**src/rtl/endnode_link_sender.sv**
```systemverilog
// Switch-side TX driver toward an endnode: forwards queued packets under per-VC credit
// control and injects ACK komma flits ahead of data whenever the RX side requests one.
module endnode_link_sender #(
    parameter int FLIT_W     = 32,
    parameter int NVC        = 2,
    parameter int CREDIT_MAX = 8,
    parameter int ACK_DEPTH  = 3,
    localparam int VC_W = (NVC > 1) ? $clog2(NVC) : 1,
    localparam int CW   = $clog2(CREDIT_MAX + 1),
    localparam int AW   = $clog2(ACK_DEPTH + 1)
) (
    input  logic              CLK,
    input  logic              nRST,
    input  logic              in_valid,
    input  logic [FLIT_W-1:0] in_flit,
    input  logic              in_sof,
    input  logic              in_eof,
    input  logic [VC_W-1:0]   in_vc,
    output logic              in_ready,
    input  logic              ack_req,
    input  logic [FLIT_W-1:0] ack_flit,
    input  logic [NVC-1:0]    grtcred_rx,
    input  logic              get_data,
    output logic [FLIT_W-1:0] flit_tx,
    output logic              start_tx,
    output logic              send_next_flit_tx,
    output logic              done_tx,
    output logic              packet_done_tx,
    output logic [NVC*CW-1:0] credit_cnt,
    output logic              proto_err
);

    typedef enum logic [1:0] {
        IDLE,
        ACK_WAIT,
        DATA_WAIT,
        FETCH
    } state_t;

    state_t          state_reg;
    logic [AW-1:0]   ack_cnt_reg;
    logic [CW-1:0]   credit_arr [NVC];
    logic [CW-1:0]   head_credit;
    logic            vc_ok;
    logic            ack_pending;
    logic            launch_ack;
    logic            launch_data;
    logic            drop_flit;
    logic            ack_done;
    logic            data_done;
    logic            ack_overflow;

    assign vc_ok       = int'(in_vc) < NVC;
    assign head_credit = vc_ok ? credit_arr[in_vc] : '0;

    // An ack_req arriving while idle is served at once so it beats a waiting sof.
    assign ack_pending = (ack_cnt_reg != '0) || ack_req;
    assign launch_ack  = (state_reg == IDLE) && ack_pending;
    assign launch_data = (state_reg == IDLE) && !ack_pending && in_valid && in_sof &&
                         (head_credit != '0);
    assign drop_flit   = (state_reg == IDLE) && !ack_pending && in_valid && !in_sof;
    assign ack_done    = (state_reg == ACK_WAIT) && get_data;
    assign data_done   = (state_reg == DATA_WAIT) && get_data;

    // The queue head is only popped once the phy has taken it, so in_eof still
    // describes the flit being handed off.
    assign in_ready       = drop_flit || data_done;
    assign done_tx        = ack_done || data_done;
    assign packet_done_tx = ack_done || (data_done && in_eof);

    // An ACK stays counted until its flit is handed off.
    assign ack_overflow = ack_req && !ack_done && (ack_cnt_reg == AW'(ACK_DEPTH));

    always_ff @(posedge CLK or negedge nRST) begin
        if (!nRST) begin
            ack_cnt_reg <= '0;
        end else if (ack_req && !ack_done && !ack_overflow) begin
            ack_cnt_reg <= ack_cnt_reg + AW'(1);
        end else if (!ack_req && ack_done) begin
            ack_cnt_reg <= ack_cnt_reg - AW'(1);
        end
    end

    always_ff @(posedge CLK or negedge nRST) begin
        if (!nRST) begin
            state_reg         <= IDLE;
            flit_tx           <= '0;
            start_tx          <= 1'b0;
            send_next_flit_tx <= 1'b0;
            proto_err         <= 1'b0;
        end else begin
            start_tx          <= 1'b0;
            send_next_flit_tx <= 1'b0;
            case (state_reg)
                IDLE: begin
                    if (launch_ack) begin
                        flit_tx   <= ack_flit;
                        start_tx  <= 1'b1;
                        state_reg <= ACK_WAIT;
                    end else if (launch_data) begin
                        flit_tx   <= in_flit;
                        start_tx  <= 1'b1;
                        state_reg <= DATA_WAIT;
                    end else if (drop_flit) begin
                        proto_err <= 1'b1;
                    end
                end
                ACK_WAIT: begin
                    if (get_data) begin
                        state_reg <= IDLE;
                    end
                end
                DATA_WAIT: begin
                    if (get_data) begin
                        state_reg <= in_eof ? IDLE : FETCH;
                    end
                end
                FETCH: begin
                    if (in_valid) begin
                        flit_tx           <= in_flit;
                        send_next_flit_tx <= 1'b1;
                        state_reg         <= DATA_WAIT;
                        if (in_sof) begin
                            proto_err <= 1'b1;
                        end
                    end
                end
                default: state_reg <= IDLE;
            endcase
            if (ack_overflow) begin
                proto_err <= 1'b1;
            end
        end
    end

    genvar gi;
    generate
        for (gi = 0; gi < NVC; gi++) begin : g_credit
            logic [CW-1:0] cnt_reg;
            logic          dec;

            assign dec = launch_data && (in_vc == VC_W'(gi));

            always_ff @(posedge CLK or negedge nRST) begin
                if (!nRST) begin
                    cnt_reg <= CW'(CREDIT_MAX);
                end else if (grtcred_rx[gi] && !dec) begin
                    if (cnt_reg != CW'(CREDIT_MAX)) begin
                        cnt_reg <= cnt_reg + CW'(1);
                    end
                end else if (dec && !grtcred_rx[gi]) begin
                    cnt_reg <= cnt_reg - CW'(1);
                end
            end

            assign credit_arr[gi]          = cnt_reg;
            assign credit_cnt[gi*CW +: CW] = cnt_reg;
        end
    endgenerate

endmodule

```
**config.mk**
```make
export PLATFORM = asap7
export DESIGN_NAME = endnode_link_sender
export DESIGN_NICKNAME = d
export VERILOG_FILES = /design/src/rtl/endnode_link_sender.sv
export SDC_FILE = /design/constraint.sdc
export NUM_CORES = 1
export LEC_CHECK = 0
export ABC_AREA = 0
export BUFFER_PORTS_ARGS = -buffer_cell BUFx2_ASAP7_75t_R
export CORE_UTILIZATION = 42
export CORNER = BC
export CTS_BUF_LIST = BUFx4_ASAP7_75t_R
export CTS_CLUSTER_SIZE = 28
export DETAILED_ROUTE_END_ITERATION = 16
export HOLD_SLACK_MARGIN = 8.0
export PLACE_DENSITY_LB_ADDON = 0.12
export SLEW_MARGIN = 5
export SYNTH_ARGS = -nofsm -noshare
export SYNTH_HDL_FRONTEND = slang
export SYNTH_SLANG_ARGS = --single-unit
```
**constraint.sdc**
```tcl
# times in ps, capacitances in fF
create_clock -name CLK -period 305 [get_ports CLK]
set_input_delay 30.5 -clock CLK [delete_from_list [all_inputs] [get_ports CLK]]
set_output_delay 30.5 -clock CLK [all_outputs]
set_load 2 [all_outputs]
```
## Yosys cells after proc, flatten, opt, wreduce, memory -nomap -nowiden

Cells that the tools add are included.

| storage, ports and cells | value |
|---|---|
| register bits after elaboration | 47 |
| input port bits | 74 |
| output and inout bits | 46 |
| word-level logic and storage cells | 113 |

| operators by class | value |
|---|---|
| add/sub/neg operators | 6 |
| $lt $le $gt $ge | 1 |
| equality and inequality tests | 17 |
| mux-type cells | 34 |
| bitwise operators | 2 |
| reductions and logical operators | 45 |

Operators with widths:

| operator | count |
|---|---|
| 32-bit 2-to-1 mux | 3 |
| 32-bit one-hot mux with 2 select lines | 1 |
| 4-bit 2-to-1 mux | 9 |
| 1-bit logical AND | 19 |
| 3-bit inequality test (second input constant) | 6 |
| 2-bit 2-to-1 mux | 8 |
| 1-bit 2-to-1 mux | 11 |
| 2-bit nonzero test | 5 |
| 1-bit logical NOT | 9 |
| 4-bit by 1-bit adder with 4-bit output (second input constant) | 2 |
| 4-bit inequality test (second input constant) | 2 |
| 2-bit one-hot mux with 4 select lines | 1 |
| 4-bit by 1-bit subtractor with 4-bit output (second input constant) | 2 |
| 2-bit == test (second input constant) | 3 |
| 2-bit inequality test (second input constant) | 3 |
| 6-bit AND reduction | 1 |
| 1-bit logical OR | 4 |
| 2-bit by 1-bit inequality test with 1-bit output (second input constant) | 2 |
| 2-bit AND reduction | 2 |
| 4-bit AND reduction | 1 |
| 4-bit nonzero test | 1 |
| 3-bit AND reduction | 1 |
| 3-bit nonzero test | 1 |
| 2-bit by 1-bit adder with 2-bit output (second input constant) | 1 |
| other kinds (7) | 7 |

## Depth between registers and ports, before layout

Gate-level depths: netlist (run 1).

| logic depth | value |
|---|---|
| word-level depth | 12 |
| gate-level depth with buffers | 10 |
| gate-level depth less buffers | 9 |

## Worst setup path before layout (run 1)

Ideal clock, no wire load.

| timing path | value |
|---|---|
| path type | reg-to-reg |
| start point | reg g_credit[1].cnt_reg[2] |
| end point | reg g_credit[0].cnt_reg[2] |
| setup time | 14.7 ps |
| arrival time | 236.5 ps |
| data required time | 290.3 ps |
| path slack | 53.8 ps |
| stages on the path, launching flop included | 10 |
| buffers on the path | 0 |
| period minus slack after synthesis | 251.2 ps |
| path through | DFFASRHQNx1 NAND3x2 OAI21x1 OR5x1 NAND2x1 FAx1 INVx1 OR5x1 OA21x2 XNOR2x2 |

| on the way | value |
|---|---|
| cells in the longest elaborated chain, start to end | 10 |
| elaborated cells between the ends (all ways) | 13 |
| those cells by class | eq/ne (1); mux (4); reduce/logical (8) |

Ends and longest elaborated chain:

| item | line | text |
|---|---|---|
| start, declared | 139 | `logic [CW-1:0] cnt_reg;` |
| start signal, assigned | 146 | `cnt_reg <= CW'(CREDIT_MAX);` |
| start signal, assigned | 149 | `cnt_reg <= cnt_reg + CW'(1);` |
| start signal, assigned | 152 | `cnt_reg <= cnt_reg - CW'(1);` |
| 4-bit 2-to-1 mux (implied by the code) * (3 in a row) | 54 | `assign head_credit = vc_ok ? credit_arr[in_vc] : '0;` |
| 4-bit nonzero test * | 60 | `(head_credit != '0);` |
| 1-bit logical AND * | 59 | `assign launch_data = (state_reg == IDLE) && !ack_pending && in_valid && in_sof &&` |
| 1-bit logical AND * | 142 | `assign dec = launch_data && (in_vc == VC_W'(gi));` |
| 1-bit logical NOT | 147 | `end else if (grtcred_rx[gi] && !dec) begin` |
| 1-bit logical AND | 147 |  |
| 2-bit by 1-bit inequality test with 1-bit output (no source line) / 2-bit nonzero test (equally long branches) | -- |  |
| 2-bit AND reduction (no source line) | -- |  |
| end signal, assigned | 146 |  |
| end signal, assigned | 149 |  |
| end signal, assigned | 152 |  |
| end, declared | 139 |  |

Mark *: on every way between the ends. The rest lies on a longest branch, timed or not. The select of a mux whose other input is x is not followed.
A chain may end at the register's enable or synchronous reset.

## Worst setup path in the final report (run 1)

Ends and elaborated chain as after synthesis.

==> results of run 1 <==
Yosys cell counts (4+ instances only):
library cell / number
INVx1: 57
DFFASRHQNx1: 47
AND2x2: 40
OA21x2: 40
AO221x1: 33
BUFx2: 11
OAI21x1: 11
BUFx6f: 9
AO21x1: 7
NOR2x1: 7
OR3x1: 7
OR4x1: 4
OR5x1: 4
XNOR2x2: 4
critical path, delay by kind of cell, from the launching register on:
family / cells / cell delay, ps
adders and majority gates: 1 / 18
xor gates and xnor gates: 1 / 20
buffers and inverters: 1 / 9
DFF: 1 / 60
and+or+nand+nor: 4 / 105
AOI/OAI and AO/OA: 2 / 40
cells by family (layout without fill, tap and decap cells):
logic type	count (synthesis)	count (layout)	synth area share, %
flops	47	47	41.1
simple gates	74	74	16.6
fa+ha+maj	2	2	0.942
buf+inv	77	189	10.6
xor+xnor	6	6	2.29
other cells	1	47	0.101
compound gates	100	100	28.3
power by group:
group	switching [mW]	internal, mW	leakage [nW]
Combinational	0.450	0.479	20.2
Sequential	0.0720	0.413	5.66
Clock	0.0792	0.0521	0.603
per-stage QoR:
| step | hold slack, ps | worst slack (ps) |
|---|---|---|
| after floorplan | 4.71 | 53.8 |
| after global placement | 48.1 | 46.5 |
| after detailed placement | 48.7 | 43.4 |
| after CTS | 10.2 | 41.3 |
| after global routing | 8.88 | 31.0 |
| final | 10.5 | 39.6 |
worst min path at each step:
stage                                              end  cells after the start
floorplan           g_credit[0].cnt_reg[3]$_DFFE_PN1P_                      0
global placement    g_credit[1].cnt_reg[1]$_DFFE_PN0P_                      1
detailed placement             flit_tx[30]$_DFFE_PN0P_                      2
CTS                           state_reg[1]$_DFFE_PN0P_                      3
global route                  state_reg[1]$_DFFE_PN0P_                      3
finish                         flit_tx[16]$_DFFE_PN0P_                      1
cell type report:
cell class              instances  area share, %
well taps                      74           3.90
clock inverters                 2          0.343
tie cells                      47           3.72
flip-flops and latches         47           32.2
inverters                      57           4.51
clock buffers                   6           1.11
repair buffers                124           16.5
multi-input cells             182           37.7
layer usage:
metal / wire length (um) / share of wire, % / global-route usage, % / vias up
M1: - / - / - / 1309
M2: 348 / 37 / 17.2 / 1824
M3: 437 / 46 / 15.6 / 239
M4: 102 / 11 / 3.01 / 70
M5: 55 / 5.8 / 2.92 / 0
M6: 0 / 0 / 0 / 0
M7: 0 / 0 / 0 / -
repair_timing:
| action | CTS | global route |
|---|---|---|
| hold buffers | 1 | 0 |
| resized for setup | 0 | 0 |
| hold endpoints to repair | 1 | 0 |
==> impl_metrics.json, run 1 <==
{
  "synth_warnings": 1,
  "slowest_stage": "DFFASRHQNx1",
  "antennaDiodeCount": 0,
  "fp-row-count": 37,
  "fin_skew_ps": 3.92,
  "async_flop_share_pct": 100,
  "crit_top_cell": "OR5x1",
  "ir_worst_vdd_v": 0.00702,
  "cts_tree": "done",
  "synth_seq_area_share_pct": 41.1,
  "crit_path_end": "g_credit[0].cnt_reg[2]$_DFFE_PN0P_",
  "clkTransAtPathRegs_ps": 22,
  "grt_max_degree": 48,
  "r2r_slack_ps": 40,
  "wirelength_um": 943,
  "dieArea_sq_um": 148,
  "coreArea_sq_um": 101,
  "power_leakage_nw": 26.4,
  "fmax_mhz": 3770,
  "post-cts-setup-buffer-count": 0,
  "clock_path_buffers": 2,
  "via_per_inst": 6.39,
  "crit_chain": "NAND3x2 > OAI21x1 > OR5x1 > NAND2x1 > FAx1 > INVx1 > OR5x1 > OA21x2 > XNOR2x2",
  "multi_input_area_sq_um": 20.9,
  "die_y_um": 12.2,
  "p_total_mw": 1.55,
  "start_util_pct": 43.0,
  "ys_top_cells_by_area": "DFFASRHQNx1, AO221x1, OA21x2, AND2x2, INVx1",
  "status": "finished clean",
  "largest_register_ffs": 32,
  "max_stage_delay_ps": 60,
  "hold_viol": 0,
  "grt_usage_pct": 7.86,
  "drt_iter0_markers": 113,
  "grt_pass1_wl_mm": 1.53,
  "crit_start": "g_credit[1].cnt_reg[2]$_DFFE_PN0P_",
  "ff_latch_area_sq_um": 17.8,
  "tightest_slew_ps": 160,
  "die_x_um": 12.2,
  "final_area_sq_um": 55.3,
  "clk_latency_ps": 44,
  "htree_levels": 2,
  "fin_cells": 539,
  "post-route-drc-count": 0,
  "first_global_vias": 3312,
  "portBuffers": 119,
  "rsz0062_at_grt": "false",
  "placedCellCount": 530,
  "syn_inst": 307,
  "ys_types": 29,
  "reg2reg_to": "g_credit[0].cnt_reg[2]$_DFFE_PN0P_",
  "utilization_pct": 54.8,
  "place_congestion": 0.512,
  "synthFlopType": "DFFASRHQNx1",
  "synth_top_cell_area_share_pct": 41.1,
  "avgSynthCellArea_sq_um": 0.141,
  "pwr_density_cell_nw_per_um2": 27900,
  "cp-start-kind": "register",
  "mostFrequentLayoutCell": "BUFx2",
  "finalCriticalPeriod_ps": 265,
  "routedWlPerCell_um": 1.75,
  "worstSetupEndpointType": "register",
  "timing.rr.start": "g_credit[1].cnt_reg[2]$_DFFE_PN0P_",
  "ys_seq_elements": 47,
  "syn_to_final_growth_pct": 27.6,
  "critical_path_class": "register to register",
  "dp_hpwl_um": 711,
  "grt_overflow": 0,
  "place_area_sq_um": 54.4,
  "crit_fanout": 9,
  "cts_root_buffer": "BUFx4",
  "vias": 3442,
  "syn_area_sq_um": 43.3,
  "cts_buffers": 5,
  "hold_path.class": "input pin to asynchronous set/reset pin",
  "cts_sinks": 47,
  "cap_violations": 0,
  "pin_count": 120,
  "arrival_ps": 297,
  "ff2ff_path_depth": 9,
  "first_pass_iters": 4,
  "fin_crit_sh_pct": 87.0,
  "slew_viol_final": 0,
  "nNetsFinal": 540,
  "postRouteAntennaNets": 0,
  "post_route_cells_drive_above_1_share_pct": 48.8,
  "nFillCells": 568,
  "finalSetupViolations": 0,
  "relSlewSlack_pct": 49.9,
  "yosysTopAreaCell": "DFFASRHQNx1",
  "worstPathRequired_ps": 337,
  "final_cell_mix": "BUFx2, INVx1, DFFASRHQNx1, TIEHIx1",
  "fin_setup_tns_ps": 0
}
(Power assumes the default switching activity.)
==> run 2, diff against run 1 <==
CORE_MARGIN = 1   (was default)
clock period = 250 ps   (was 305 ps; I/O delays follow)
==> run 2 against run 1 <==
Compared with the run above:
- via count increased by 6.5%
- sequential power grew 19%
- worst setup slack got worse by 27 ps
- routed wire length grew 8.4%
- critical path type unchanged
- largest power group unchanged
==> impl_metrics.json, run 2 (synthesis gave the netlist of run 1 again) <==
{
  "cts_tree": "done",
  "fin_crit_sh_pct": 94.8,
  "place_congestion": 0.572,
  "hold_viol": 0,
  "m3_usage_pct": 17.7,
  "fp-row-count": 37,
  "cts_root_buffer": "BUFx4",
  "vias": 3667,
  "postCtsHoldBufs": 37,
  "cts-resized-gates": 0,
  "routedWlPerCell_um": 1.73,
  "slew_viol_final": 0,
  "final_cell_mix": "BUFx2, INVx1, DFFASRHQNx1, TIEHIx1",
  "postRouteAntennaNets": 0,
  "grt_pass1_wl_mm": 1.67,
  "worstPathRequired_ps": 281,
  "crit_chain": "NAND3x2 > OAI21x1 > OR5x1 > NAND2x1 > FAx1 > INVx1 > OR5x1 > OA21x2 > XNOR2x2",
  "first_global_vias": 3658,
  "start_util_pct": 43.0,
  "cp-start-kind": "register",
  "hold_path.class": "input pin to register",
  "post-cts-setup-buffer-count": 0,
  "finalSetupViolations": 0,
  "dieArea_sq_um": 148,
  "die_x_um": 12.2,
  "first_pass_iters": 4,
  "mostFrequentLayoutCell": "BUFx2",
  "clkTransAtPathRegs_ps": 21,
  "nNetsFinal": 591,
  "cts_sinks": 47,
  "fin_setup_tns_ps": 0,
  "wirelength_mm": 1.02,
  "antennaDiodeCount": 0,
  "ff2ff_path_depth": 9,
  "max_stage_delay_ps": 60,
  "clk_latency_ps": 44,
  "hold_slack_ps": 10.3,
  "tightest_slew_ps": 101,
  "min_from": "get_data",
  "post_route_cells_drive_above_1_share_pct": 53.9,
  "relSlewSlack_pct": 68.5,
  "ff_latch_area_sq_um": 17.8,
  "die_y_um": 12.2,
  "portBuffers": 119,
  "slowest_stage": "DFFASRHQNx1",
  "status": "finished clean",
  "rsz0062_at_grt": "false",
  "gr-usage-m4_pct": 2.88,
  "grt_max_degree": 34,
  "path_delay_family": "simple AND/OR/NAND/NOR gates",
  "crit_fanout": 5,
  "clock_path_buffers": 2,
  "drt_iter0_markers": 120,
  "grt_usage_pct": 8.60,
  "via_per_inst": 6.22,
  "pin_count": 120,
  "grt-busiest-layer": "M2",
  "coreArea_sq_um": 101,
  "fin_skew_ps": 3.22,
  "pwr_density_cell_nw_per_um2": 32600,
  "power_leakage_nw": 29.4,
  "largest_register_ffs": 32,
  "worstSetupEndpointType": "register",
  "arrival_ps": 268,
  "r2r_slack_ps": 13,
  "reg2reg_to": "g_credit[0].cnt_reg[2]$_DFFE_PN0P_",
  "path_buf_inv": 1,
  "finalCriticalPeriod_ps": 237,
  "critical_path_class": "register to register",
  "nFillCells": 590,
  "crit_top_cell": "OR5x1",
  "cap_violations": 0,
  "ir_worst_vdd_v": 0.00860,
  "cts_buffers": 5,
  "syn_to_final_growth_pct": 36.5,
  "htree_levels": 2,
  "use_m2_pct": 18.1,
  "post-route-drc-count": 0,
  "dp_hpwl_um": 769,
  "hold_path_end": "state_reg[1]$_DFFE_PN0P_",
  "fmax_mhz": 4220,
  "grt_overflow": 0,
  "hold_depth": 3,
  "timing.rr.start": "g_credit[1].cnt_reg[2]$_DFFE_PN0P_",
  "multi_input_area_sq_um": 20.9
}
run 2: stage by stage:
stage	power [mW]	utilization [%]	instance area [sq um]	worst slack [ps]	cells
3_5_place_dp	1.78	55.2	55.6	17.7	544
2_1_floorplan	1.55	-	45.3	0.0217	353
3_3_place_gp	1.77	55.2	55.6	23.8	544
4_1_cts	1.94	58.6	59.1	13.9	589
6_report	1.93	58.7	59.2	13.0	590
5_1_grt	2.01	58.7	59.2	4.52	590
run 2: routing by layer:
| layer | routed length (um) | vias up | share of wire, % |
|---|---|---|---|
| M7 | 0 | - | 0 |
| M6 | 0 | 0 | 0 |
| M5 | 68 | 0 | 6.7 |
| M4 | 109 | 79 | 11 |
| M3 | 497 | 256 | 49 |
| M2 | 347 | 1921 | 34 |
| M1 | - | 1411 | - |
run 2: tightest hold or removal path, delay by kind of cell:
family                 cells  cell delay (ps)
buffers and inverters      1               15
AO/OA/AOI/OAI              1                7
AND/OR/NAND/NOR            1               20
run 2: final cells by class:
type	count	area share [%]
clock buffer	5	0.862
clock inverter	3	0.419
inverter	57	4.21
multi-input combinational	182	35.3
sequential	47	30.1
tap	74	3.65
tie	47	3.47
timing repair buffer	175	22.0
run 2: power breakdown:
group	internal [mW]	switching [mW]
sequential	0.503	0.0728
clock	0.0556	0.0983
combinational	0.621	0.580
total	1.18	0.751
run 2: worst max path at each step:
stage	startpoint	endpoint	slack [ps]	cells after the start
after floorplan	g_credit[1].cnt_reg[2]$_DFFE_PN0P_	g_credit[0].cnt_reg[2]$_DFFE_PN0P_	0.02	9
after global placement	g_credit[1].cnt_reg[2]$_DFFE_PN0P_	g_credit[0].cnt_reg[2]$_DFFE_PN0P_	24	9
after detailed placement	g_credit[1].cnt_reg[2]$_DFFE_PN0P_	g_credit[0].cnt_reg[2]$_DFFE_PN0P_	18	9
after CTS	g_credit[1].cnt_reg[2]$_DFFE_PN0P_	g_credit[0].cnt_reg[2]$_DFFE_PN0P_	14	9
after global routing	g_credit[1].cnt_reg[2]$_DFFE_PN0P_	g_credit[0].cnt_reg[2]$_DFFE_PN0P_	5	9
final	g_credit[1].cnt_reg[2]$_DFFE_PN0P_	g_credit[0].cnt_reg[2]$_DFFE_PN0P_	13	9
==> run 3, diff against run 2 <==
CORE_UTILIZATION = 53   (was 42)
==> run 3 against run 2 <==
Compared with the run above:
- sequential power about the same
- flip-flop and latch count unchanged
- final cell count is 3.6% lower
- critical path type unchanged
==> impl_metrics.json, run 3 (synthesis gave the netlist of run 1 again) <==
{
  "arrival_ps": 266,
  "slew_viol_final": 0,
  "fin_setup_tns_ps": 0,
  "crit_fanout": 5,
  "die_x_um": 11.0,
  "power.internal_mw": 1.17,
  "grt_pass1_wl_mm": 1.59,
  "dpl_worst_slack_ps": 19.4,
  "fin_cells": 569,
  "fin_skew_ps": 3.83,
  "power_frac_seq_pct": 30.1,
  "pin_count": 120,
  "ff2ff_path_depth": 9,
  "worstPathRequired_ps": 281,
  "routedWlPerCell_um": 1.74,
  "timing.rr.start": "g_credit[1].cnt_reg[2]$_DFFE_PN0P_",
  "first_pass_iters": 4,
  "drt_iter0_markers": 105,
  "clk_latency_ps": 44,
  "clkPwrFrac_pct": 8.1,
  "hold_path.class": "input pin to asynchronous set/reset pin",
  "start_util_pct": 54.3,
  "post-route-drc-count": 0,
  "hold_viol": 0,
  "grt_usage_pct": 10.0,
  "r2r_slack_ps": 15,
  "placedCellCount": 532,
  "die_y_um": 11.0,
  "clkTransAtPathRegs_ps": 19,
  "clock_path_buffers": 2,
  "grt_max_degree": 34,
  "finalCriticalPeriod_ps": 235,
  "wl_m2_um": 318,
  "first_global_vias": 3594,
  "cts_root_buffer": "BUFx4",
  "cap_violations": 0,
  "switching_share_pct": 38.8,
  "fp-row-count": 33,
  "antennaDiodeCount": 0,
  "post_route_cells_drive_above_1_share_pct": 52.7,
  "place_area_sq_um": 55.1,
  "postRouteAntennaNets": 0,
  "wirelength_um": 991,
  "place_congestion": 0.543,
  "portBuffers": 119,
  "status": "finished clean",
  "relSlewSlack_pct": 63.0,
  "cp-start-kind": "register",
  "final_cell_mix": "BUFx2, INVx1, DFFASRHQNx1, TIEHIx1",
  "pwr_density_cell_nw_per_um2": 33100,
  "dr_wl_m3_um": 484,
  "dieArea_sq_um": 122,
  "fin_ws_ps": 15.1,
  "wl_m4_um": 105,
  "fmax_mhz": 4260,
  "vias": 3695,
  "htree_levels": 2,
  "mostFrequentLayoutCell": "BUFx2",
  "switching_power_mw": 0.743,
  "largest_register_ffs": 32,
  "reg2reg_to": "g_credit[0].cnt_reg[2]$_DFFE_PN0P_",
  "worstSetupEndpointType": "register",
  "cts_tree": "done",
  "grt_overflow": 0,
  "nNetsFinal": 578,
  "dp_hpwl_um": 751,
  "tightest_slew_ps": 118,
  "cts_sinks": 47,
  "final_area_sq_um": 57.9,
  "cts_buffers": 5,
  "syn_to_final_growth_pct": 33.7,
  "nFillCells": 464,
  "hold_slack_ps": 5.84,
  "comb_power_share_pct": 61.8,
  "power_leakage_nw": 28.5,
  "critical_path_class": "register to register",
  "coreArea_sq_um": 79.9,
  "ir_worst_vdd_v": 0.00950,
  "finalSetupViolations": 0,
  "rsz0062_at_grt": "false",
  "via_per_inst": 6.49,
  "fin_crit_sh_pct": 94.0
}
## run 3: changes by cell type in the layout (fill, tap and decap cells not counted), sizes merged
cell,before,now
BUF,180,168
INV,60,59
## run 3: final cells by class
| type | instances | area (sq um) | area share (%) |
|---|---|---|---|
| clock inverter | 2 | 0.146 | 0.252 |
| multi-input combinational | 182 | 20.9 | 36.0 |
| tie | 47 | 2.06 | 3.55 |
| sequential | 47 | 17.8 | 30.8 |
| clock buffer | 6 | 0.612 | 1.06 |
| tap | 66 | 1.92 | 3.32 |
| inverter | 57 | 2.49 | 4.30 |
| timing repair buffer | 162 | 12.0 | 20.7 |
## run 3: worst max-delay path by stage
stage / cells past startpoint / start / to / slack [ps]
finish: 9 / g_credit[1].cnt_reg[2]$_DFFE_PN0P_ / g_credit[0].cnt_reg[2]$_DFFE_PN0P_ / 15
global route: 9 / g_credit[1].cnt_reg[2]$_DFFE_PN0P_ / g_credit[0].cnt_reg[2]$_DFFE_PN0P_ / 9
CTS: 9 / g_credit[1].cnt_reg[2]$_DFFE_PN0P_ / g_credit[0].cnt_reg[2]$_DFFE_PN0P_ / 17
detailed placement: 9 / g_credit[1].cnt_reg[2]$_DFFE_PN0P_ / g_credit[0].cnt_reg[2]$_DFFE_PN0P_ / 19
global placement: 9 / g_credit[1].cnt_reg[2]$_DFFE_PN0P_ / g_credit[0].cnt_reg[2]$_DFFE_PN0P_ / 23
floorplan: 9 / g_credit[1].cnt_reg[2]$_DFFE_PN0P_ / g_credit[0].cnt_reg[2]$_DFFE_PN0P_ / 0.02
## run 3: routing by layer
layer / up-vias / share of wire, % / track usage (%)
M6: 0 / 0 / 0
M5: 0 / 8.3 / 4.51
M3: 265 / 49 / 21.2
M7: - / 0 / 0
M4: 86 / 11 / 3.22
M1: 1385 / - / -
M2: 1959 / 32 / 20.0
## run 3: through the flow
stage / total power [mW] / util, %
2_1_floorplan: 1.55 / -
3_3_place_gp: 1.75 / 68.9
3_5_place_dp: 1.77 / 68.9
4_1_cts: 1.92 / 72.3
5_1_grt: 1.99 / 72.5
6_report: 1.92 / 72.5
## run 3: repair_timing
| action | 4_1_cts | 5_1_grt |
|---|---|---|
| hold buffers | 26 | 3 |
| gates resized for setup | 0 | 0 |
| setup buffers | 0 | 0 |
| hold endpoints to repair | 55 | 3 |
## run 3: worst max-delay path, cell delays in order, from the launching register on
cell,delay [ps]
DFFASRHQNx1,60
NAND3x2,25
OAI21x1,10
OR5x1,34
NAND2x1,13
FAx1,18
INVx1,9
OR5x1,15
OA21x2,16
XNOR2x2,20
## run 3: power groups by stage
| stage | clock [mW] | sequential (mW) | combinational, mW |
|---|---|---|---|
| floorplan | 0 | 0.583 | 0.971 |
| detailed placement | 0 | 0.588 | 1.18 |
| global placement | 0 | 0.585 | 1.17 |
| global route | 0.163 | 0.585 | 1.24 |
| CTS | 0.155 | 0.579 | 1.19 |
| finish | 0.154 | 0.578 | 1.19 |
